[config.mk]
export PLATFORM = asap7
export DESIGN_NAME = msrv32_fetch_queue
export DESIGN_NICKNAME = d
export VERILOG_FILES = /design/src/rtl/msrv32_fetch_queue.sv
export SDC_FILE = /design/constraint.sdc
export NUM_CORES = 1
export LEC_CHECK = 0
export BUFFER_PORTS_ARGS = -buffer_cell BUFx2_ASAP7_75t_R
export CAP_MARGIN = 20
export CORE_UTILIZATION = 60
export CORNER = BC
export CTS_BUF_LIST = BUFx4_ASAP7_75t_R BUFx8_ASAP7_75t_R BUFx16f_ASAP7_75t_R
export DETAILED_ROUTE_END_ITERATION = 10
export PLACE_DENSITY = 0.89
export SKIP_CTS_REPAIR_TIMING = 1
export SYNTH_ARGS = -nofsm -noshare
export SYNTH_HDL_FRONTEND = slang
export SYNTH_SLANG_ARGS = --single-unit
[constraint.sdc]
# times in ps, capacitances in fF
create_clock -name clk_in -period 375 [get_ports clk_in]
set_input_delay 18.75 -clock clk_in [delete_from_list [all_inputs] [get_ports clk_in]]
set_output_delay 18.75 -clock clk_in [all_outputs]
set_load 1 [all_outputs]
[src/rtl/msrv32_fetch_queue.sv]
// Instruction fetch unit: issues one word fetch at a time and buffers returned
// instructions in a 2-entry queue that feeds decode, with redirect on flush.
module msrv32_fetch_queue #(
    parameter logic [31:0] BOOT_ADDR = 32'h0000_0000
) (
    input  logic        clk_in,
    input  logic        rst_in,
    output logic        imem_req_out,
    output logic [31:0] imem_addr_out,
    input  logic        imem_rvalid_in,
    input  logic [31:0] imem_rdata_in,
    input  logic        flush_in,
    input  logic [31:0] flush_pc_in,
    output logic        valid_out,
    input  logic        ready_in,
    output logic [31:0] instr_out,
    output logic [31:0] pc_out
);

    localparam logic [31:0] NOP_INSTR = 32'h0000_0013;

    typedef enum logic [1:0] {
        S_IDLE,
        S_WAIT,
        S_DROP
    } state_t;

    state_t      state;
    logic [31:0] fetch_pc;
    logic [31:0] req_pc;
    logic [31:0] fifo_pc    [2];
    logic [31:0] fifo_instr [2];
    logic        rd_ptr;
    logic        wr_ptr;
    logic [1:0]  count;
    logic        issue;
    logic        push;
    logic        pop;
    logic [1:0]  flush_pc_unused;

    assign flush_pc_unused = flush_pc_in[1:0];

    // Reset gates the request so nothing is issued while the core is held in reset.
    assign issue         = rst_in & (state == S_IDLE) & ~flush_in & (count < 2'd2);
    assign imem_req_out  = issue;
    assign imem_addr_out = fetch_pc;

    assign push = (state == S_WAIT) & imem_rvalid_in & ~flush_in;
    assign pop  = valid_out & ready_in & ~flush_in;

    assign valid_out = (count != 2'd0);
    assign instr_out = valid_out ? fifo_instr[rd_ptr] : NOP_INSTR;
    assign pc_out    = valid_out ? fifo_pc[rd_ptr]    : 32'h0000_0000;

    always_ff @(posedge clk_in or negedge rst_in) begin
        if (!rst_in) begin
            state    <= S_IDLE;
            fetch_pc <= BOOT_ADDR;
            req_pc   <= BOOT_ADDR;
        end else if (flush_in) begin
            fetch_pc <= {flush_pc_in[31:2], 2'b00};
            // An in-flight response that has not yet arrived must be swallowed.
            case (state)
                S_WAIT, S_DROP: state <= imem_rvalid_in ? S_IDLE : S_DROP;
                default:        state <= S_IDLE;
            endcase
        end else begin
            case (state)
                S_IDLE: begin
                    if (issue) begin
                        req_pc   <= fetch_pc;
                        fetch_pc <= fetch_pc + 32'd4;
                        state    <= S_WAIT;
                    end
                end
                S_WAIT: begin
                    if (imem_rvalid_in) state <= S_IDLE;
                end
                S_DROP: begin
                    if (imem_rvalid_in) state <= S_IDLE;
                end
                default: state <= S_IDLE;
            endcase
        end
    end

    always_ff @(posedge clk_in or negedge rst_in) begin
        if (!rst_in) begin
            count  <= 2'd0;
            rd_ptr <= 1'b0;
            wr_ptr <= 1'b0;
            for (int i = 0; i < 2; i++) begin
                fifo_pc[i]    <= 32'h0000_0000;
                fifo_instr[i] <= NOP_INSTR;
            end
        end else if (flush_in) begin
            count  <= 2'd0;
            rd_ptr <= 1'b0;
            wr_ptr <= 1'b0;
        end else begin
            if (push) begin
                fifo_pc[wr_ptr]    <= req_pc;
                fifo_instr[wr_ptr] <= imem_rdata_in;
                wr_ptr             <= ~wr_ptr;
            end
            if (pop) begin
                rd_ptr <= ~rd_ptr;
            end
            case ({push, pop})
                2'b10:   count <= count + 2'd1;
                2'b01:   count <= count - 2'd1;
                default: count <= count;
            endcase
        end
    end

endmodule

==> results of run 1 <==
[state kept, by name, indices dropped and copies added, names as in the netlist]
signal,cells
count,2
fifo_instr,64
fifo_pc,60
imem_addr_out,30
rd_ptr,1
req_pc,30
state,2
wr_ptr,1
[worst max-delay path, cell delays in order, from the launching register on]
cell	delay, ps
DFFASRHQNx1	58
NAND2x1	27
BUFx3	40
OA211x2	53
BUFx2	16
[cells in the mapped netlist, drive strengths merged (4+ instances only)]
library cell  instances
DFFASRHQN           190
NAND2               114
INV                 110
AO21                 87
AND2                 78
BUF                  77
OA211                68
OA21                 58
NOR2                 49
AOI21                38
OR4                  28
OR3                  19
NOR3                 10
AO221                 9
OR2                   8
AO222                 6
AO22                  6
AND3                  5
AND4                  5
OR5                   5
AND5                  4
AO32                  4
OA31                  4
[cells by family (layout without fill, tap and decap cells)]
logic type      count (synthesis)  count (layout)  share of synthesized area, %
simple gates                  326             326                          20.8
other cells                     2             194                        0.0605
compound gates                286             286                          21.8
buf+inv                       187             595                          7.32
flops                         190             190                          49.8
xor+xnor                        2               2                         0.222
[power by group]
part           switching, mW  internal, mW  total [mW]
Sequential             0.163         0.903        1.07
Combinational          0.303         0.384       0.688
Clock                  0.356         0.459       0.814
[through the flow]
step / instances / utilization (%) / hold WS [ps] / setup WS (ps)
2_1_floorplan: 1185 / - / -7.04 / 176
3_3_place_gp: 1394 / 68.8 / 34.6 / 101
3_5_place_dp: 1394 / 68.8 / 34.8 / 98.2
4_1_cts: 1426 / 72.0 / -48.2 / 55.8
5_1_grt: 1707 / 80.6 / 0.290 / 46.0
6_report: 1707 / 80.6 / -5.52 / 54.5
[layout make-up]
cell class                      count  area (µm²)  area share [%]
Clock buffer                       18        5.41            2.81
Clock inverter                     14        2.33            1.21
Inverter                          110        4.83            2.51
Multi-Input combinational cell    614        62.3            32.4
Sequential cell                   190        72.0            37.4
Tap cell                          114        3.32            1.73
Tie cell                          194        8.49            4.41
Timing Repair Buffer              453        33.6            17.5
[final timing paths]
kind | end | cells past startpoint
hold reg to reg | fifo_pc[55] | 1
hold / removal | fifo_instr[47] | 3
setup reg to reg | imem_addr_out[4] | 7
max in group asynchronous | fifo_pc[26] | 4
setup / recovery | pc_out[3] | 4
min in group clk_in | fifo_instr[31] | 6
[layer usage]
layer / vias to the layer above / routed length, µm / GRT usage, %
M7: - / 0 / 0
M3: 1112 / 1880 / 22.5
M4: 124 / 531 / 3.59
M6: 0 / 0 / 0
M1: 4323 / - / -
M2: 6344 / 1010 / 27.2
M5: 0 / 112 / 2.62
==> flow_summary.toml, run 1 <==
[pwr]
leakage_nw = 98.1
irDropWorstVdd_mv = 6.03
p_total_mw = 2.57
powerDensity_nw_per_um2 = 13400

[sta]
maxSlewViolCount = 0
tightest_slew_ps = 223
maxSlewHeadroom_pct = 30.4
finalSetupViolCount = 0
setup-tns-final_ps = 0
timing_hold_violations_final = 13
timing.fmax_ghz = 3.12
fin_crit_ps = 320
rsz0062_at_grt = "no"
holdWs_ps = -5.52
fin_crit_sh_pct = 85.5
finalClockSkew_ps = 6.59

[finish]
fill_cells = 889
final_area_um2 = 192
antennaDiodeCount = 0
syn2layout_area_growth_pct = 32.9
drive_gt1_share_pct = 45.0
fin_nets = 1649
final_common_cell = "BUFx2"
final_cell_mix = "BUFx2, DFFASRHQNx1, TIEHIx1"

[placement]
placed_cell_area_um2 = 164
portBuffers = 160
dp_hpwl_um = 1990
place.gp.congestion = 0.533

[logic_synthesis]
ys_warn_count = 1
syn_inst = 993
synth_top_area_share_pct = 49.8
async_reset_ff_share_pct = 100
synth_top_area_cell = "DFFASRHQNx1"
syn_area_um2 = 145
yosysSeqAreaShare_pct = 49.8
yosysUniqueCellTypes = 37
synth.top_cells.by_area = "DFFASRHQNx1, NAND2x1, OA211x2, AO21x1, AND2x2"
synthFlopType = "DFFASRHQNx1"
synth.avg_cell_area_um2 = 0.146
synth-seq-cells = 190

[worst_setup_path]
crit_path_start = "count[1]"
r2r_start = "state[1]"
critical_path_class = "flip-flop to primary output"
worst_ep_required_time_ps = 356
crit_fanout = 57
critPathLaunchType = "flip-flop"
critical_path_arrival_ps = 302
reg2reg_slack_ps = 84
end_kind = "primary output"

[clock_network]
clock-sinks = 190
cts_root_buf = "BUFx4"
htreeDepth = 4
clk_latency_ps = 81
cts_tree = "done"
cts.path.max_buffers = 2
cts_buffers = 17
clk_pin_slew_worst_paths_ps = 15

[floorplanning]
dieArea_um2 = 307
core_um2 = 239
initial_utilization_pct = 60.7
io_pins = 167
fp.dieH_um = 17.5
num_rows = 57
dieWidth_um = 17.5

[min_path]
hold_class = "input pin to asynchronous set/reset pin"

[detailed_routing]
first_iter_violations = 458
wl_per_cell_um = 2.07
drt_first_pass_iters = 4
viasPerCell = 6.97
vias = 11900
drt_wl_total_um = 3530
drc = 0
postRouteAntennaNets = 0

[run_status]
violations = "negative hold slack"
status = "finished with violations"

[global_routing]
grt_first_pass_wirelength_um = 4560
track_usage_pct = 11.3
grt_pass1_vias = 9265
grt_overflow = 0
grt_max_degree = 123

[run]
cap_violations = 0
No activity file was read; power rests on OpenSTA's default activity.
==> run 2: changes to the inputs <==
--- a/config.mk
+++ b/config.mk
@@ -7,11 +7,11 @@
 export LEC_CHECK = 0
 export BUFFER_PORTS_ARGS = -buffer_cell BUFx2_ASAP7_75t_R
 export CAP_MARGIN = 20
-export CORE_UTILIZATION = 60
+export CORE_UTILIZATION = 58
 export CORNER = BC
 export CTS_BUF_LIST = BUFx4_ASAP7_75t_R BUFx8_ASAP7_75t_R BUFx16f_ASAP7_75t_R
 export DETAILED_ROUTE_END_ITERATION = 10
-export PLACE_DENSITY = 0.89
+export PLACE_DENSITY = 0.87
 export SKIP_CTS_REPAIR_TIMING = 1
 export SYNTH_ARGS = -nofsm -noshare
 export SYNTH_HDL_FRONTEND = slang
==> constraint.sdc (replaced) <==
# times in ps, capacitances in fF
create_clock -name clk_in -period 330 [get_ports clk_in]
set_input_delay 16.5 -clock clk_in [delete_from_list [all_inputs] [get_ports clk_in]]
set_output_delay 16.5 -clock clk_in [all_outputs]
set_load 1 [all_outputs]
==> flow_summary.toml, run 2 (synthesized netlist as in run 1, its figures left out) <==
[detailed_routing]
drt_wl_total_um = 3580
postRouteAntennaNets = 0
wl_per_cell_um = 2.07
drc = 0
viasPerCell = 7.00
wl_m4_um = 477
m2_length_um = 1100
wl_m3_um = 1900
first_iter_violations = 296
vias = 12100
drt_first_pass_iters = 4

[placement]
dpl.cell_count = 1405
portBuffers = 160
place.gp.congestion = 0.539
placed_cell_area_um2 = 165
dp_hpwl_um = 2040

[sta]
fin_crit_ps = 318
maxSlewViolCount = 0
maxSlewHeadroom_pct = 17.6
timing_hold_violations_final = 18
rsz0062_at_grt = "no"
timing.fmax_ghz = 3.14
setup-tns-final_ps = 0
finalSetupViolCount = 0
fin_crit_sh_pct = 96.4
holdWs_ps = -9.79
finalClockSkew_ps = 7.39
tightest_slew_ps = 264

[floorplanning]
dieArea_um2 = 317
initial_utilization_pct = 58.6
dieWidth_um = 17.8
num_rows = 58
fp.dieH_um = 17.8
core_um2 = 247
io_pins = 167

[global_routing]
grt_first_pass_wirelength_um = 4730
m2_usage_pct = 27.7
busiest_layer = "M2"
grt_max_degree = 126
grt_pass1_vias = 9496
grt_overflow = 0
use_m3_pct = 22.7
track_usage_pct = 11.3
grtUsagem4_pct = 3.09

[worst_setup_path]
critPathLaunchType = "flip-flop"
crit_fanout = 42
worst_ep_required_time_ps = 314
end_kind = "primary output"
r2r_start = "state[1]"
critical_path_class = "flip-flop to primary output"
crit_path_start = "state[1]"
critical_path_arrival_ps = 302

[finish]
fin_cells = 1726
syn2layout_area_growth_pct = 34.2
final_area_um2 = 194
final_common_cell = "BUFx2"
largest_register_ffs = 64
final_cell_mix = "BUFx2, DFFASRHQNx1, TIEHIx1"
fin_nets = 1666
largest_register = "fifo_instr"
fill_cells = 961
antennaDiodeCount = 0
largestRegisters = "fifo_instr x64, fifo_pc x60"
drive_gt1_share_pct = 45.6

[clock_network]
clk_pin_slew_worst_paths_ps = 14
clock-sinks = 190
htreeDepth = 4
cts_tree = "done"
clk_latency_ps = 81
cts.path.max_buffers = 2
cts_root_buf = "BUFx4"
cts_buffers = 17

[pwr]
leakage_nw = 99.7
irDropWorstVdd_mv = 6.82
p_total_mw = 2.92
powerDensity_nw_per_um2 = 15000

[run_status]
violations = "negative hold slack"
status = "finished with violations"

[run]
cap_violations = 0

[min_path]
hold_class = "input pin to flip-flop"
hold_path.startpoint = "flush_pc_in[6]"
## run 2: changes by cell type in the layout (fill, tap and decap cells not counted)
cell and delta:
BUFx2 +8, BUFx3 +8, INVx5 -5, INVx3 +3, INVx2 -2, INVx4 +2, BUFx4 +1, BUFx6f +1
BUFx8 -1, CKINVDCx5p33 +1, CKINVDCx8 +1
## run 2: path summary, 6_finish.rpt
| kind | end | slack (ps) | cells after the start |
|---|---|---|---|
| worst max-delay path | imem_req_out | 12 | 4 |
| worst min-delay path | imem_addr_out[6] | -10 | 5 |
| worst max register to register | imem_addr_out[23] | 37 | 6 |
| worst min register to register | fifo_pc[58] | 40 | 1 |
| max in group asynchronous | imem_addr_out[23] | 212 | 5 |
| min in group asynchronous | fifo_pc[58] | -4 | 4 |
## run 2: final cells by class
class / count / area [µm²] / area share (%)
clock buffer: 18 / 5.34 / 2.75
clock inverter: 14 / 2.74 / 1.41
inverter: 110 / 4.83 / 2.49
multi-input combinational: 614 / 62.3 / 32.1
sequential: 190 / 72.0 / 37.1
tap: 116 / 3.38 / 1.74
tie: 194 / 8.49 / 4.37
timing repair buffer: 470 / 35.0 / 18.0
## run 2: per-stage QoR
stage	util [%]	worst slack [ps]	hold slack [ps]
2_1_floorplan	-	131	-9.29
3_3_place_gp	66.8	70.6	32.3
3_5_place_dp	66.8	67.1	32.5
4_1_cts	70.1	14.4	-52.4
5_1_grt	78.6	1.27	-11.6
6_report	78.6	12.0	-9.79
## run 2: per-layer routing
metal  vias up  share of wire [%]
M7           -                  0
M6           0                  0
M5           2                2.6
M4         121                 13
M3        1116                 53
M2        6494                 31
M1        4357                  -
## run 2: critical path, stage by stage, from the launching register on
cell and delay, ps:
DFFASRHQNx1 62, INVx1 45, OR3x2 40, INVx2 45, BUFx2 27
## run 2: power breakdown
| group | total (mW) | internal, mW | switching, mW | leakage (nW) |
|---|---|---|---|---|
| Sequential | 1.21 | 1.03 | 0.187 | 21.8 |
| Combinational | 0.784 | 0.439 | 0.345 | 71.3 |
| Clock | 0.922 | 0.516 | 0.405 | 6.59 |
==> run 3: changes to the inputs <==
--- a/config.mk
+++ b/config.mk
@@ -7,11 +7,13 @@
 export LEC_CHECK = 0
 export BUFFER_PORTS_ARGS = -buffer_cell BUFx2_ASAP7_75t_R
 export CAP_MARGIN = 20
+export CORE_ASPECT_RATIO = 1.25
 export CORE_UTILIZATION = 58
 export CORNER = BC
 export CTS_BUF_LIST = BUFx4_ASAP7_75t_R BUFx8_ASAP7_75t_R BUFx16f_ASAP7_75t_R
 export DETAILED_ROUTE_END_ITERATION = 10
 export PLACE_DENSITY = 0.87
+export RECOVER_POWER = 50
 export SKIP_CTS_REPAIR_TIMING = 1
 export SYNTH_ARGS = -nofsm -noshare
 export SYNTH_HDL_FRONTEND = slang
==> flow_summary.toml, run 3 (synthesized netlist as in run 1, its figures left out) <==
[worst_setup_path]
crit_slowest_cell = "DFFASRHQNx1"
r2r_start = "state[1]"
cpLargestDelayFamily = "buffers and inverters"
end_kind = "primary output"
critical_path_arrival_ps = 301
critical_path_class = "flip-flop to primary output"
slowest_delay_ps = 61
crit_fanout = 42
worst_ep_required_time_ps = 314
crit_buf_inv = 3
r2r_cells = 7
critPathLaunchType = "flip-flop"
reg2reg_slack_ps = 37
path_cells = "INVx1 -> OR3x2 -> INVx2 -> BUFx2"
r2r-end = "imem_addr_out[4]"

[sta]
finalSetupViolCount = 0
setup-tns-final_ps = 0
timing_hold_violations_final = 8
tightest_slew_ps = 343
timing.fmax_ghz = 3.15
finalClockSkew_ps = 7.23
fin_crit_sh_pct = 96.3
holdWs_ps = -8.85
maxSlewViolCount = 58
maxSlewHeadroom_pct = -7.26
setup_slack_ps = 12.1
fin_crit_ps = 318
rsz0062_at_grt = "no"

[detailed_routing]
first_iter_violations = 379
drt_wl_total_um = 3430
wl_m4_um = 418
postRouteAntennaNets = 0
vias = 11800
drt_first_pass_iters = 4
wl_per_cell_um = 1.97
m2_length_um = 1070
wl_m3_um = 1860
drc = 0
viasPerCell = 6.82

[finish]
drive_gt1_share_pct = 45.4
final_cell_mix = "BUFx2, DFFASRHQNx1, TIEHIx1"
largest_register = "fifo_instr"
antennaDiodeCount = 0
utilization_pct = 77.9
largest_register_ffs = 64
fin_cells = 1736
final_common_cell = "BUFx2"
largestRegisters = "fifo_instr x64, fifo_pc x60"
syn2layout_area_growth_pct = 33.1
fin_nets = 1662

[floorplanning]
io_pins = 167
dieWidth_um = 16.1
core_um2 = 247
initial_utilization_pct = 58.5
num_rows = 65
fp.dieH_um = 19.7
dieArea_um2 = 317

[clock_network]
cts_buffers = 17
htreeDepth = 4
cts.path.max_buffers = 2
clock-sinks = 190
clk_latency_ps = 81
cts_tree = "done"
cts_root_buf = "BUFx4"
clk_pin_slew_worst_paths_ps = 13

[min_path]
holdPathStages = 5
hold_class = "input pin to flip-flop"
hold_path.startpoint = "flush_pc_in[5]"
min_to = "imem_addr_out[5]"

[pwr]
powerDensity_nw_per_um2 = 14900
p_int_mw = 1.97
pwr-share-comb_pct = 27.2
leakage_nw = 98.1
seq_power_share_pct = 42.1
irDropWorstVdd_mv = 6.54
p_switching_mw = 0.904
swShare_pct = 31.5
pwr-share-clk_pct = 30.7

[global_routing]
grt_pass1_vias = 9093
track_usage_pct = 10.8
grt_max_degree = 135
grt_overflow = 0
grt_first_pass_wirelength_um = 4530

[placement]
place_ws_ps = 63.2
dp_hpwl_um = 1970
place.gp.congestion = 0.552
dpl.cell_count = 1414
portBuffers = 160

[run]
cap_violations = 1

[run_status]
status = "finished with violations"
violations = "negative hold slack, max-capacitance violations, max-slew violations"
-- run 3: worst min-delay path: cells and delay by family --
kind                   cells  cell delay [ps]
AOI/OAI and AO/OA          1               18
buffers and inverters      4               48
-- run 3: how the worst max path moves through the flow --
stage,startpoint,to,cells after the start
after floorplan,imem_addr_out[7],imem_addr_out[26],6
after global placement,state[1],imem_addr_out[23],5
after detailed placement,state[1],imem_addr_out[23],5
after CTS,state[1],imem_req_out,4
after global routing,state[1],imem_req_out,4
final,state[1],imem_req_out,4
-- run 3: area by class of cell --
cell class	count	area [µm²]
timing repair buffer	466	34.4
fill	1044	54.7
sequential	190	72.0
tie	194	8.49
clock inverter	15	1.74
multi-input combinational	614	62.2
clock buffer	17	5.23
tap	130	3.79
inverter	110	4.83
-- run 3: layer usage --
layer | share of wire, % | track usage (%) | up-vias
M3 | 54 | 22.5 | 1003
M1 | - | - | 4349
M4 | 12 | 2.71 | 105
M7 | 0.12 | 0 | -
M5 | 2.3 | 2.40 | 4
M2 | 31 | 25.3 | 6382
M6 | 0.058 | 0 | 4
-- run 3: stage by stage --
step / hold WS (ps) / total power [mW] / area [µm²]
after floorplan: -9.29 / 1.71 / 153
after global placement: 32.4 / 1.84 / 165
after detailed placement: 32.7 / 1.85 / 165
after CTS: -51.5 / 2.73 / 172
after global routing: -11.9 / 2.95 / 193
final: -8.85 / 2.87 / 193
-- run 3: power groups by stage --
| stage | sequential (mW) | clock [mW] | combinational [mW] |
|---|---|---|---|
| 2_1_floorplan | 1.20 | 0 | 0.513 |
| 3_3_place_gp | 1.21 | 0 | 0.620 |
| 3_5_place_dp | 1.22 | 0 | 0.630 |
| 4_1_cts | 1.20 | 0.888 | 0.634 |
| 5_1_grt | 1.22 | 0.912 | 0.815 |
| 6_report | 1.21 | 0.883 | 0.781 |
